### src/rtl/color_bbox_tracker.sv
// Two-object colour-blob tracker: classifies a raster pixel stream against red/blue
// marker colours and publishes one bounding box per object at the end of each frame.

module color_bbox_obj #(
    parameter int MIN_PIX = 64
) (
    input  logic        i_clk,
    input  logic        i_rst_n,
    input  logic        acc_en_i,
    input  logic        seed_i,
    input  logic        hit_i,
    input  logic        commit_i,
    input  logic [10:0] x_i,
    input  logic [10:0] y_i,
    output logic [10:0] left_o,
    output logic [10:0] right_o,
    output logic [10:0] up_o,
    output logic [10:0] down_o,
    output logic        found_o
);
    localparam logic [10:0] COORD_MAX = 11'h7FF;
    localparam logic [19:0] CNT_MAX   = 20'hF_FFFF;

    logic [10:0] min_x_q, min_x_d, max_x_q, max_x_d;
    logic [10:0] min_y_q, min_y_d, max_y_q, max_y_d;
    logic [19:0] cnt_q, cnt_d;
    logic        enough;

    // Seeding starts from the empty box so the seeding pixel itself still counts.
    always_comb begin
        min_x_d = seed_i ? COORD_MAX : min_x_q;
        max_x_d = seed_i ? 11'd0     : max_x_q;
        min_y_d = seed_i ? COORD_MAX : min_y_q;
        max_y_d = seed_i ? 11'd0     : max_y_q;
        cnt_d   = seed_i ? 20'd0     : cnt_q;
        if (hit_i) begin
            if (x_i < min_x_d) min_x_d = x_i;
            if (x_i > max_x_d) max_x_d = x_i;
            if (y_i < min_y_d) min_y_d = y_i;
            if (y_i > max_y_d) max_y_d = y_i;
            if (cnt_d != CNT_MAX) cnt_d = cnt_d + 20'd1;
        end
    end

    assign enough = (cnt_d >= 20'(MIN_PIX));

    always_ff @(posedge i_clk or negedge i_rst_n) begin
        if (!i_rst_n) begin
            min_x_q <= COORD_MAX;
            max_x_q <= 11'd0;
            min_y_q <= COORD_MAX;
            max_y_q <= 11'd0;
            cnt_q   <= 20'd0;
        end else if (acc_en_i) begin
            min_x_q <= min_x_d;
            max_x_q <= max_x_d;
            min_y_q <= min_y_d;
            max_y_q <= max_y_d;
            cnt_q   <= cnt_d;
        end
    end

    // A sparse frame leaves the last good box in place; only the found flag drops.
    always_ff @(posedge i_clk or negedge i_rst_n) begin
        if (!i_rst_n) begin
            left_o  <= 11'd0;
            right_o <= 11'd0;
            up_o    <= 11'd0;
            down_o  <= 11'd0;
            found_o <= 1'b0;
        end else if (commit_i) begin
            found_o <= enough;
            if (enough) begin
                left_o  <= min_x_d;
                right_o <= max_x_d;
                up_o    <= min_y_d;
                down_o  <= max_y_d;
            end
        end
    end
endmodule

module color_bbox_tracker #(
    parameter int H_ACTIVE = 640,
    parameter int V_ACTIVE = 480,
    parameter int HI_TH    = 160,
    parameter int LO_TH    = 96,
    parameter int MIN_PIX  = 64
) (
    input  logic        i_clk,
    input  logic        i_rst_n,
    input  logic        i_valid,
    input  logic [10:0] i_x,
    input  logic [10:0] i_y,
    input  logic [7:0]  i_r,
    input  logic [7:0]  i_g,
    input  logic [7:0]  i_b,
    input  logic        i_frame_start,
    input  logic        i_frame_end,
    output logic [21:0] o_left,
    output logic [21:0] o_right,
    output logic [21:0] o_up,
    output logic [21:0] o_down,
    output logic [1:0]  o_found,
    output logic        o_valid,
    output logic        o_busy
);
    localparam int NUM_OBJ = 2;

    typedef enum logic {IDLE, ACCUM} state_t;

    state_t      state_q, state_d;
    logic        in_act;
    logic [1:0]  hit_d, hit_q;
    logic [10:0] x_q, y_q;
    logic        start_q, end_q;
    logic        acc_en, commit;
    logic        valid_q;

    logic [NUM_OBJ-1:0][10:0] left_w, right_w, up_w, down_w;
    logic [NUM_OBJ-1:0]       found_w;

    assign in_act   = i_valid && (i_x < 11'(H_ACTIVE)) && (i_y < 11'(V_ACTIVE));
    assign hit_d[0] = in_act && (i_r >= 8'(HI_TH)) && (i_g <= 8'(LO_TH)) && (i_b <= 8'(LO_TH));
    assign hit_d[1] = in_act && (i_b >= 8'(HI_TH)) && (i_r <= 8'(LO_TH)) && (i_g <= 8'(LO_TH));

    always_ff @(posedge i_clk or negedge i_rst_n) begin
        if (!i_rst_n) begin
            hit_q   <= 2'b00;
            x_q     <= 11'd0;
            y_q     <= 11'd0;
            start_q <= 1'b0;
            end_q   <= 1'b0;
        end else begin
            hit_q   <= hit_d;
            x_q     <= i_x;
            y_q     <= i_y;
            start_q <= i_frame_start;
            end_q   <= i_frame_end;
        end
    end

    always_ff @(posedge i_clk or negedge i_rst_n) begin
        if (!i_rst_n) begin
            state_q <= IDLE;
            valid_q <= 1'b0;
        end else begin
            state_q <= state_d;
            valid_q <= commit;
        end
    end

    // Start+end together is a one-pixel frame: seed and commit in the same cycle.
    always_comb begin
        state_d = state_q;
        acc_en  = 1'b0;
        commit  = 1'b0;
        unique case (state_q)
            IDLE: begin
                if (start_q) begin
                    acc_en = 1'b1;
                    if (end_q) commit  = 1'b1;
                    else       state_d = ACCUM;
                end
            end
            ACCUM: begin
                acc_en = 1'b1;
                if (end_q) begin
                    commit  = 1'b1;
                    state_d = IDLE;
                end
            end
        endcase
    end

    for (genvar k = 0; k < NUM_OBJ; k++) begin : g_obj
        color_bbox_obj #(.MIN_PIX(MIN_PIX)) u_obj (
            .i_clk    (i_clk),
            .i_rst_n  (i_rst_n),
            .acc_en_i (acc_en),
            .seed_i   (start_q),
            .hit_i    (hit_q[k]),
            .commit_i (commit),
            .x_i      (x_q),
            .y_i      (y_q),
            .left_o   (left_w[k]),
            .right_o  (right_w[k]),
            .up_o     (up_w[k]),
            .down_o   (down_w[k]),
            .found_o  (found_w[k])
        );
    end

    assign o_left  = left_w;
    assign o_right = right_w;
    assign o_up    = up_w;
    assign o_down  = down_w;
    assign o_found = found_w;
    assign o_valid = valid_q;
    assign o_busy  = (state_q == ACCUM);
endmodule

### config.mk
export PLATFORM = asap7
export DESIGN_NAME = color_bbox_tracker
export DESIGN_NICKNAME = d
export VERILOG_FILES = /design/src/rtl/color_bbox_tracker.sv
export SDC_FILE = /design/constraint.sdc
export NUM_CORES = 1
export LEC_CHECK = 0
export ABC_AREA = 0
export BUFFER_PORTS_ARGS = -buffer_cell BUFx4_ASAP7_75t_R
export CORE_MARGIN = 2
export CORE_UTILIZATION = 35
export CORNER = WC
export CTS_BUF_LIST = BUFx4_ASAP7_75t_R
export DETAILED_ROUTE_END_ITERATION = 12
export GPL_TIMING_DRIVEN = 0
export PLACE_DENSITY = 0.53
export SLEW_MARGIN = 30
export SYNTH_ARGS = -nofsm -noshare
export SYNTH_HDL_FRONTEND = slang
export SYNTH_HIERARCHICAL = 1
export SYNTH_MINIMUM_KEEP_SIZE = 0
export SYNTH_SLANG_ARGS = --single-unit
### constraint.sdc
# times in ps, capacitances in fF
create_clock -name i_clk -period 1320 [get_ports i_clk]
set_input_delay 330 -clock i_clk [delete_from_list [all_inputs] [get_ports i_clk]]
set_output_delay 330 -clock i_clk [all_outputs]
set_load 5 [all_outputs]
==> flow_summary.json, run 1 <==
{
  "status": "finished clean",
  "path_delay_family": "buffers and inverters",
  "synth_seq_cells": 246,
  "grt_pass1_vias": 15700,
  "postPlaceCellArea_sq_um": 260,
  "postCtsSetupRepairBufs": 0,
  "gp_congestion": 0.583,
  "worstPathArrival_ps": 1029,
  "fin_crit_sh": 0.696,
  "ios": 143,
  "die-area_sq_um": 864,
  "grt_usage": 0.0838,
  "grt-ovfl-total": 0,
  "synthesis.area_sq_um": 226,
  "yosysMostFrequentCell": "DFFASRHQNx1",
  "clk_path_buf_depth": 3,
  "path_max_fanout": 10,
  "endpoint_kind": "flop",
  "hold_viol": 0,
  "vdd_ir_drop_max_mv": 0.549,
  "setup-tns-final_ps": 0,
  "max-cap-violations": 0,
  "area_delta_synth_final_pct": 18.9,
  "synthArstFlopShare": 1.00,
  "drive_above_1_share": 0.331,
  "yosys.area.top_type": "DFFASRHQNx1",
  "diodes": 0,
  "preCtsSetupSlack_ps": 412,
  "synth.area.top_cells": "DFFASRHQNx1 (41%), OA21x2 (7.2%), AO21x1 (5.0%)",
  "crit_type": "flop to flop",
  "fp.dieH_um": 29.4,
  "grt_pass1_wl_um": 9240,
  "initialDrtViolationCount": 428,
  "cts_sinks": 246,
  "fin_area_sq_um": 268,
  "root_buffer": "BUFx4",
  "initial_core_util": 0.355,
  "syn_inst": 1647,
  "htree_levels": 2,
  "cts.repair.resized": 0,
  "holdWs_ps": 83.1,
  "relSlewSlack": 0.379,
  "via_per_inst": 7.51,
  "crit_required_ps": 1430,
  "ctsHoldBuffers": 0,
  "path_cells": "INVx1, BUFx2, BUFx2, BUFx2, BUFx2, BUFx2, OAI21x1, AND2x2, OR4x1, OAI21x1, BUFx6f, AOI221x1, AOI21x1",
  "nets": 2143,
  "syn_area_per_cell_sq_um": 0.137,
  "power_density_nw_per_um2": 1530,
  "layout_setup_ws_ps": 401,
  "cp.buffers_inverters": 7,
  "ant_nets": 0,
  "yosysWarningCount": 34,
  "yosysSeqAreaShare": 0.413,
  "die_w_um": 29.4,
  "hpwl_um": 4520,
  "setup_viol": 0,
  "worst_path_max_delay_cell": "DFFASRHQNx1",
  "vias": 17700,
  "synth_common_cells": "DFFASRHQNx1 (246), INVx1 (237), OA21x2 (159)",
  "synth_top_area_share": 0.413,
  "rsz0062_at_grt": "false",
  "path_clk_slew_ps": 26,
  "drt-total-wl_um": 6190,
  "max_stage_delay_ps": 111,
  "hp-class": "flop to flop",
  "clk-insertion-delay-late_ps": 148,
  "port_buffers": 142,
  "cts_buffers": 48,
  "grt_max_degree": 65,
  "crit_top_cell": "BUFx2",
  "crit_path_start_kind": "flop",
  "dr.pass1.iters": 4,
  "leakage_uw": 2.84,
  "finalMaxSlewViolations": 0,
  "row_count": 93,
  "worstMarginPinSlew_ps": 199,
  "fmax_mhz": 1090,
  "wire_per_inst_um": 2.62,
  "route.detailed.drc": 0,
  "synthFlopType": "DFFASRHQNx1",
  "yosysUniqueCellTypes": 34,
  "min_period_ps": 919,
  "cts_tree": "built",
  "fin_skew_ps": 10.5,
  "core-area_sq_um": 636
}
-- stage by stage --
stage,power (uW),util,cells
6_report,410,0.422,2361
5_1_grt,428,0.422,2361
4_1_cts,414,0.421,2357
3_5_place_dp,269,0.408,2271
3_3_place_gp,268,0.405,2265
2_1_floorplan,231,-,1890
-- cell type report --
class	instances	area (sq um)
Multi-Input combinational cell	1015	111
Tie cell	246	10.8
Tap cell	233	6.79
Clock buffer	70	7.14
Inverter	237	10.4
Buffer	146	11.1
Timing Repair Buffer	152	17.1
Sequential cell	246	93.3
Clock inverter	16	0.933
Fill cell	3392	368
-- final timing paths --
kind,start,slack [ps],endpoint,depth (start not counted)
min reg2reg,g_obj[0].u_obj/found_o,83,g_obj[0].u_obj/found_o,1
min in group asynchronous,i_rst_n,170,g_obj[1].u_obj/up_o[6],1
max in group asynchronous,i_rst_n,879,g_obj[0].u_obj/min_x_q[2],3
min,g_obj[0].u_obj/found_o,83,g_obj[0].u_obj/found_o,1
max,start_q,401,g_obj[1].u_obj/down_o[9],13
max reg2reg,start_q,401,g_obj[1].u_obj/down_o[9],13
-- worst reg2reg max path, stage by stage, from the launching register on --
cell and delay, ps:
DFFASRHQNx1 111, INVx1 66, BUFx2 76, BUFx2 71
BUFx2 77, BUFx2 79, BUFx2 83, OAI21x1 25
AND2x2 37, OR4x1 58, OAI21x1 63, BUFx6f 62
AOI221x1 47, AOI21x1 28
-- cells by family (layout without fill, tap and decap cells) --
group           after synthesis  in the layout  share of synthesized area
buf+inv                     383            621                     0.0952
flops                       246            246                      0.413
compound gates              574            574                      0.295
simple gates                411            411                      0.174
other cells                   3            246                   0.000582
xor+xnor                     30             30                     0.0213
-- power by group --
| group | switching (uW) | internal (uW) | leakage (uW) | total (uW) |
|---|---|---|---|---|
| Clock | 68.8 | 75.7 | 0.127 | 145 |
| Sequential | 9.79 | 147 | 0.607 | 158 |
| Combinational | 62.7 | 42.8 | 2.11 | 108 |
-- registers in the layout, summed over array words and instances, names as in the netlist, 2 cells and up --
| register | flops |
|---|---|
| g_obj.u_obj/right_o | 22 |
| g_obj.u_obj/down_o | 22 |
| g_obj.u_obj/cnt_q | 40 |
| g_obj.u_obj/left_o | 22 |
| g_obj.u_obj/min_x_q | 22 |
| g_obj.u_obj/min_y_q | 22 |
| y_q | 11 |
| g_obj.u_obj/found_o | 2 |
| hit_q | 2 |
| x_q | 11 |
| g_obj.u_obj/up_o | 22 |
| g_obj.u_obj/max_x_q | 22 |
| g_obj.u_obj/max_y_q | 22 |
-- routing by layer --
| metal | wire, um | share of wire | vias up | global-route usage |
|---|---|---|---|---|
| M7 | 0 | 0 | - | 0 |
| M6 | 0 | 0 | 0 | 0 |
| M5 | 187 | 0.030 | 0 | 0.0196 |
| M4 | 563 | 0.091 | 158 | 0.0217 |
| M3 | 2860 | 0.46 | 1016 | 0.160 |
| M2 | 2580 | 0.42 | 10200 | 0.208 |
| M1 | - | - | 6410 | - |
-- cell usage in the layout, fill, tap and decap left out, types with 9 or more instances in the layout --
cell type / instances
AND2x2: 31
AND3x1: 9
AO21x1: 130
AO221x1: 20
AO22x1: 40
AO32x1: 24
AOI21x1: 47
AOI221x1: 24
AOI22x1: 30
BUFx2: 134
BUFx4: 211
DFFASRHQNx1: 246
INVx1: 237
INVx2: 16
NAND2x1: 97
NOR2x1: 51
NOR3x1: 20
OA211x2: 28
OA21x2: 159
OA22x2: 42
OAI21x1: 20
OR2x2: 30
OR3x1: 84
OR4x1: 50
OR5x1: 21
TIEHIx1: 246
XNOR2x2: 24
Note: power is estimated with default switching activity, not from simulation.
==> run 2: changes to the inputs <==
--- a/config.mk
+++ b/config.mk
@@ -5,7 +5,7 @@
 export SDC_FILE = /design/constraint.sdc
 export NUM_CORES = 1
 export LEC_CHECK = 0
-export ABC_AREA = 0
+export ABC_AREA = 1
 export BUFFER_PORTS_ARGS = -buffer_cell BUFx4_ASAP7_75t_R
 export CORE_MARGIN = 2
 export CORE_UTILIZATION = 35
==> constraint.sdc (replaced) <==
# times in ps, capacitances in fF
create_clock -name i_clk -period 893 [get_ports i_clk]
set_input_delay 223.25 -clock i_clk [delete_from_list [all_inputs] [get_ports i_clk]]
set_output_delay 223.25 -clock i_clk [all_outputs]
set_load 5 [all_outputs]
==> run 2 against run 1 <==
  * Via count up 3.9%
  * Total power up 63%
  * Sequential cell count unchanged
  * Die area up 18%
  * Wire length up 6.7%
  * Area after synthesis up 21%
  * Combinational power up 110%
  * Clock skew up 1.1 ps
  * Largest cell class unchanged
  * Highest routed layer unchanged
==> flow_summary.json, run 2 <==
{
  "grt-ovfl-total": 0,
  "htree_levels": 2,
  "syn_area_per_cell_sq_um": 0.134,
  "synth_comb_area_leader": "simple AND/OR/NAND/NOR gates",
  "area_delta_synth_final_pct": 15.8,
  "grt_pass1_vias": 17400,
  "layout_setup_ws_ps": 132,
  "worstPathArrival_ps": 879,
  "holdWs_ps": 66.5,
  "postCtsSetupRepairBufs": 0,
  "yosysSeqAreaShare": 0.343,
  "fin_cells": 2765,
  "cts_tree": "built",
  "fp.dieH_um": 31.9,
  "clk_path_buf_depth": 3,
  "ctsHoldBuffers": 0,
  "synth.area.top_cells": "DFFASRHQNx1 (34%), NAND2x2 (9.6%), OAI21x1 (9.0%)",
  "sequentialPowerShare": 0.335,
  "regMostFlops": "g_obj.u_obj/cnt_q",
  "path_max_fanout": 10,
  "hold_viol": 0,
  "dr.pass1.iters": 4,
  "finalMaxSlewViolations": 0,
  "cp.buffers_inverters": 5,
  "p_int_uw": 405,
  "diodes": 0,
  "fin_crit_sh": 0.852,
  "core-area_sq_um": 766,
  "hp-class": "input pin to async pin",
  "p_sw_frac": 0.390,
  "wl_m3_um": 3370,
  "vdd_ir_drop_max_mv": 0.989,
  "status": "finished clean",
  "relSlewSlack": 0.337,
  "synthFlopType": "DFFASRHQNx1",
  "crit_path_start_kind": "flop",
  "crit_type": "flop to flop",
  "crit_required_ps": 1011,
  "worst_path_max_delay_cell": "DFFASRHQNx1",
  "fin_skew_ps": 11.6,
  "synth_common_cells": "INVx1 (284), NOR2x1 (260), NAND2x1 (249)",
  "routed.top_layer": "M5",
  "yosys.area_share.simple": 0.371,
  "yosys.area.top_type": "DFFASRHQNx1",
  "synthesis.area_sq_um": 272,
  "power_density_nw_per_um2": 2130,
  "setup-tns-final_ps": 0,
  "drt-total-wl_um": 6610,
  "syn_inst": 2032,
  "yosysWarningCount": 34,
  "fmax_mhz": 1310,
  "path_delay_family": "simple AND/OR/NAND/NOR gates",
  "synth_compound_area_frac": 0.184,
  "die-area_sq_um": 1020,
  "path_cells": "INVx1, BUFx6f, BUFx6f, BUFx6f, BUFx3, OAI21x1, NAND3x1, NOR2x1, NAND3x1, AOI21x1, NAND2x2, NAND2x1, NAND2x1, NAND2x2, NAND2x2",
  "place_inst": 2681,
  "row_count": 102,
  "setup_viol": 0,
  "synth_seq_cells": 246,
  "port_buffers": 142,
  "final_cell_mix": "INVx1 (283), NOR2x1 (260), NAND2x1 (249)",
  "initialDrtViolationCount": 226,
  "ios": 143,
  "path_clk_slew_ps": 26,
  "initial_core_util": 0.355,
  "preCtsSetupSlack_ps": 130,
  "wl_m2_um": 2530,
  "leakage_uw": 3.24,
  "gp_congestion": 0.587,
  "power.net_switching_uw": 262,
  "synth_top_area_share": 0.343,
  "worstMarginPinSlew_ps": 212,
  "synth_xor_area_frac": 0.0167,
  "cts.repair.resized": 0,
  "hpwl_um": 5130,
  "grt_usage": 0.0786,
  "final_common_cell": "INVx1",
  "yosysMostFrequentCell": "INVx1",
  "route.detailed.drc": 0,
  "drive_above_1_share": 0.267,
  "largest_reg_flops": 40,
  "cts_buffers": 50,
  "max-cap-violations": 0,
  "grt_pass1_wl_um": 10100,
  "synthArstFlopShare": 1.00,
  "yosysUniqueCellTypes": 40,
  "via_per_inst": 6.67,
  "cts_sinks": 246,
  "rsz0062_at_grt": "false",
  "wire_per_inst_um": 2.39,
  "clk-insertion-delay-late_ps": 153,
  "die_w_um": 31.9,
  "max_stage_delay_ps": 110,
  "root_buffer": "BUFx4",
  "vias": 18400,
  "comb_power_share": 0.345,
  "synthAdderAreaFrac": 0.00193,
  "min_period_ps": 761,
  "endpoint_kind": "flop",
  "wl_m4_um": 431,
  "grt_max_degree": 57,
  "ant_nets": 0,
  "nets": 2528,
  "pwr-share-clk": 0.320
}
==> run 2: cell types whose count changed in the layout (fill, tap and decap cells not counted), moves of 46 or more <==
cell     previous run  this run
OR4x1              50         0
OR3x1              84         9
OA21x2            159        21
NAND2x1            97       249
NAND2x2             0       180
OAI21x1            20       209
INVx1             237       283
NOR2x1             51       260
NAND3x1             3        50
BUFx2             134        46
==> run 2: stage by stage <==
| stage | util | instance area [sq um] | total power, uW |
|---|---|---|---|
| after floorplan | - | 283 | 400 |
| after global placement | 0.398 | 305 | 460 |
| after detailed placement | 0.401 | 307 | 463 |
| after CTS | 0.412 | 315 | 680 |
| after global routing | 0.412 | 315 | 702 |
| final | 0.412 | 315 | 670 |
==> run 2: cells by family (layout without fill, tap and decap cells) <==
kind of cell,count (synthesis),count (layout)
xor+xnor,28,28
flops,246,246
other cells,3,246
fa+ha+maj,4,4
compound gates,461,461
simple gates,911,911
buf+inv,379,613
==> run 2: worst paths after layout <==
path	start	end	slack (ps)	depth (start not counted)
worst max-delay path	start_q	g_obj[0].u_obj/down_o[1]	132	15
worst min-delay path	i_rst_n	g_obj[0].u_obj/max_x_q[3]	67	1
worst max register to register	start_q	g_obj[0].u_obj/down_o[1]	132	15
worst min register to register	g_obj[1].u_obj/cnt_q[17]	g_obj[1].u_obj/cnt_q[17]	87	1
max in group asynchronous	i_rst_n	g_obj[1].u_obj/min_y_q[7]	536	4
min in group i_clk	i_x[5]	x_q[5]	81	1
==> run 2: final cells by class <==
type                    instances  area (sq um)
tie cells                     246          10.8
well taps                     256          7.46
clock inverters                15         0.919
inverters                     293          13.0
repair buffers                150          16.9
flip-flops and latches        246          93.3
fillers                      3967           451
multi-input cells            1404           156
plain buffers                  86          9.83
clock buffers                  69          7.04
==> run 2: per-layer routing <==
layer  vias to the layer above  track usage
M7                           -            0
M6                           0            0
M5                           0       0.0220
M4                         196       0.0159
M3                         763        0.167
M2                       10500        0.176
M1                        7014            -
==> run 2: worst register-to-register path, stage by stage (launching register included) <==
cell	delay, ps
DFFASRHQNx1	110
INVx1	48
BUFx6f	48
BUFx6f	43
BUFx6f	52
BUFx3	67
OAI21x1	32
NAND3x1	46
NOR2x1	34
NAND3x1	33
AOI21x1	44
NAND2x2	65
NAND2x1	27
NAND2x1	39
NAND2x2	23
NAND2x2	18
==> run 2: power groups by stage <==
| stage | clock, uW | combinational [uW] | sequential [uW] |
|---|---|---|---|
| global route | 232 | 244 | 226 |
| global placement | 0 | 231 | 229 |
| floorplan | 0 | 172 | 227 |
| detailed placement | 0 | 235 | 229 |
| CTS | 220 | 235 | 225 |
| finish | 214 | 231 | 225 |
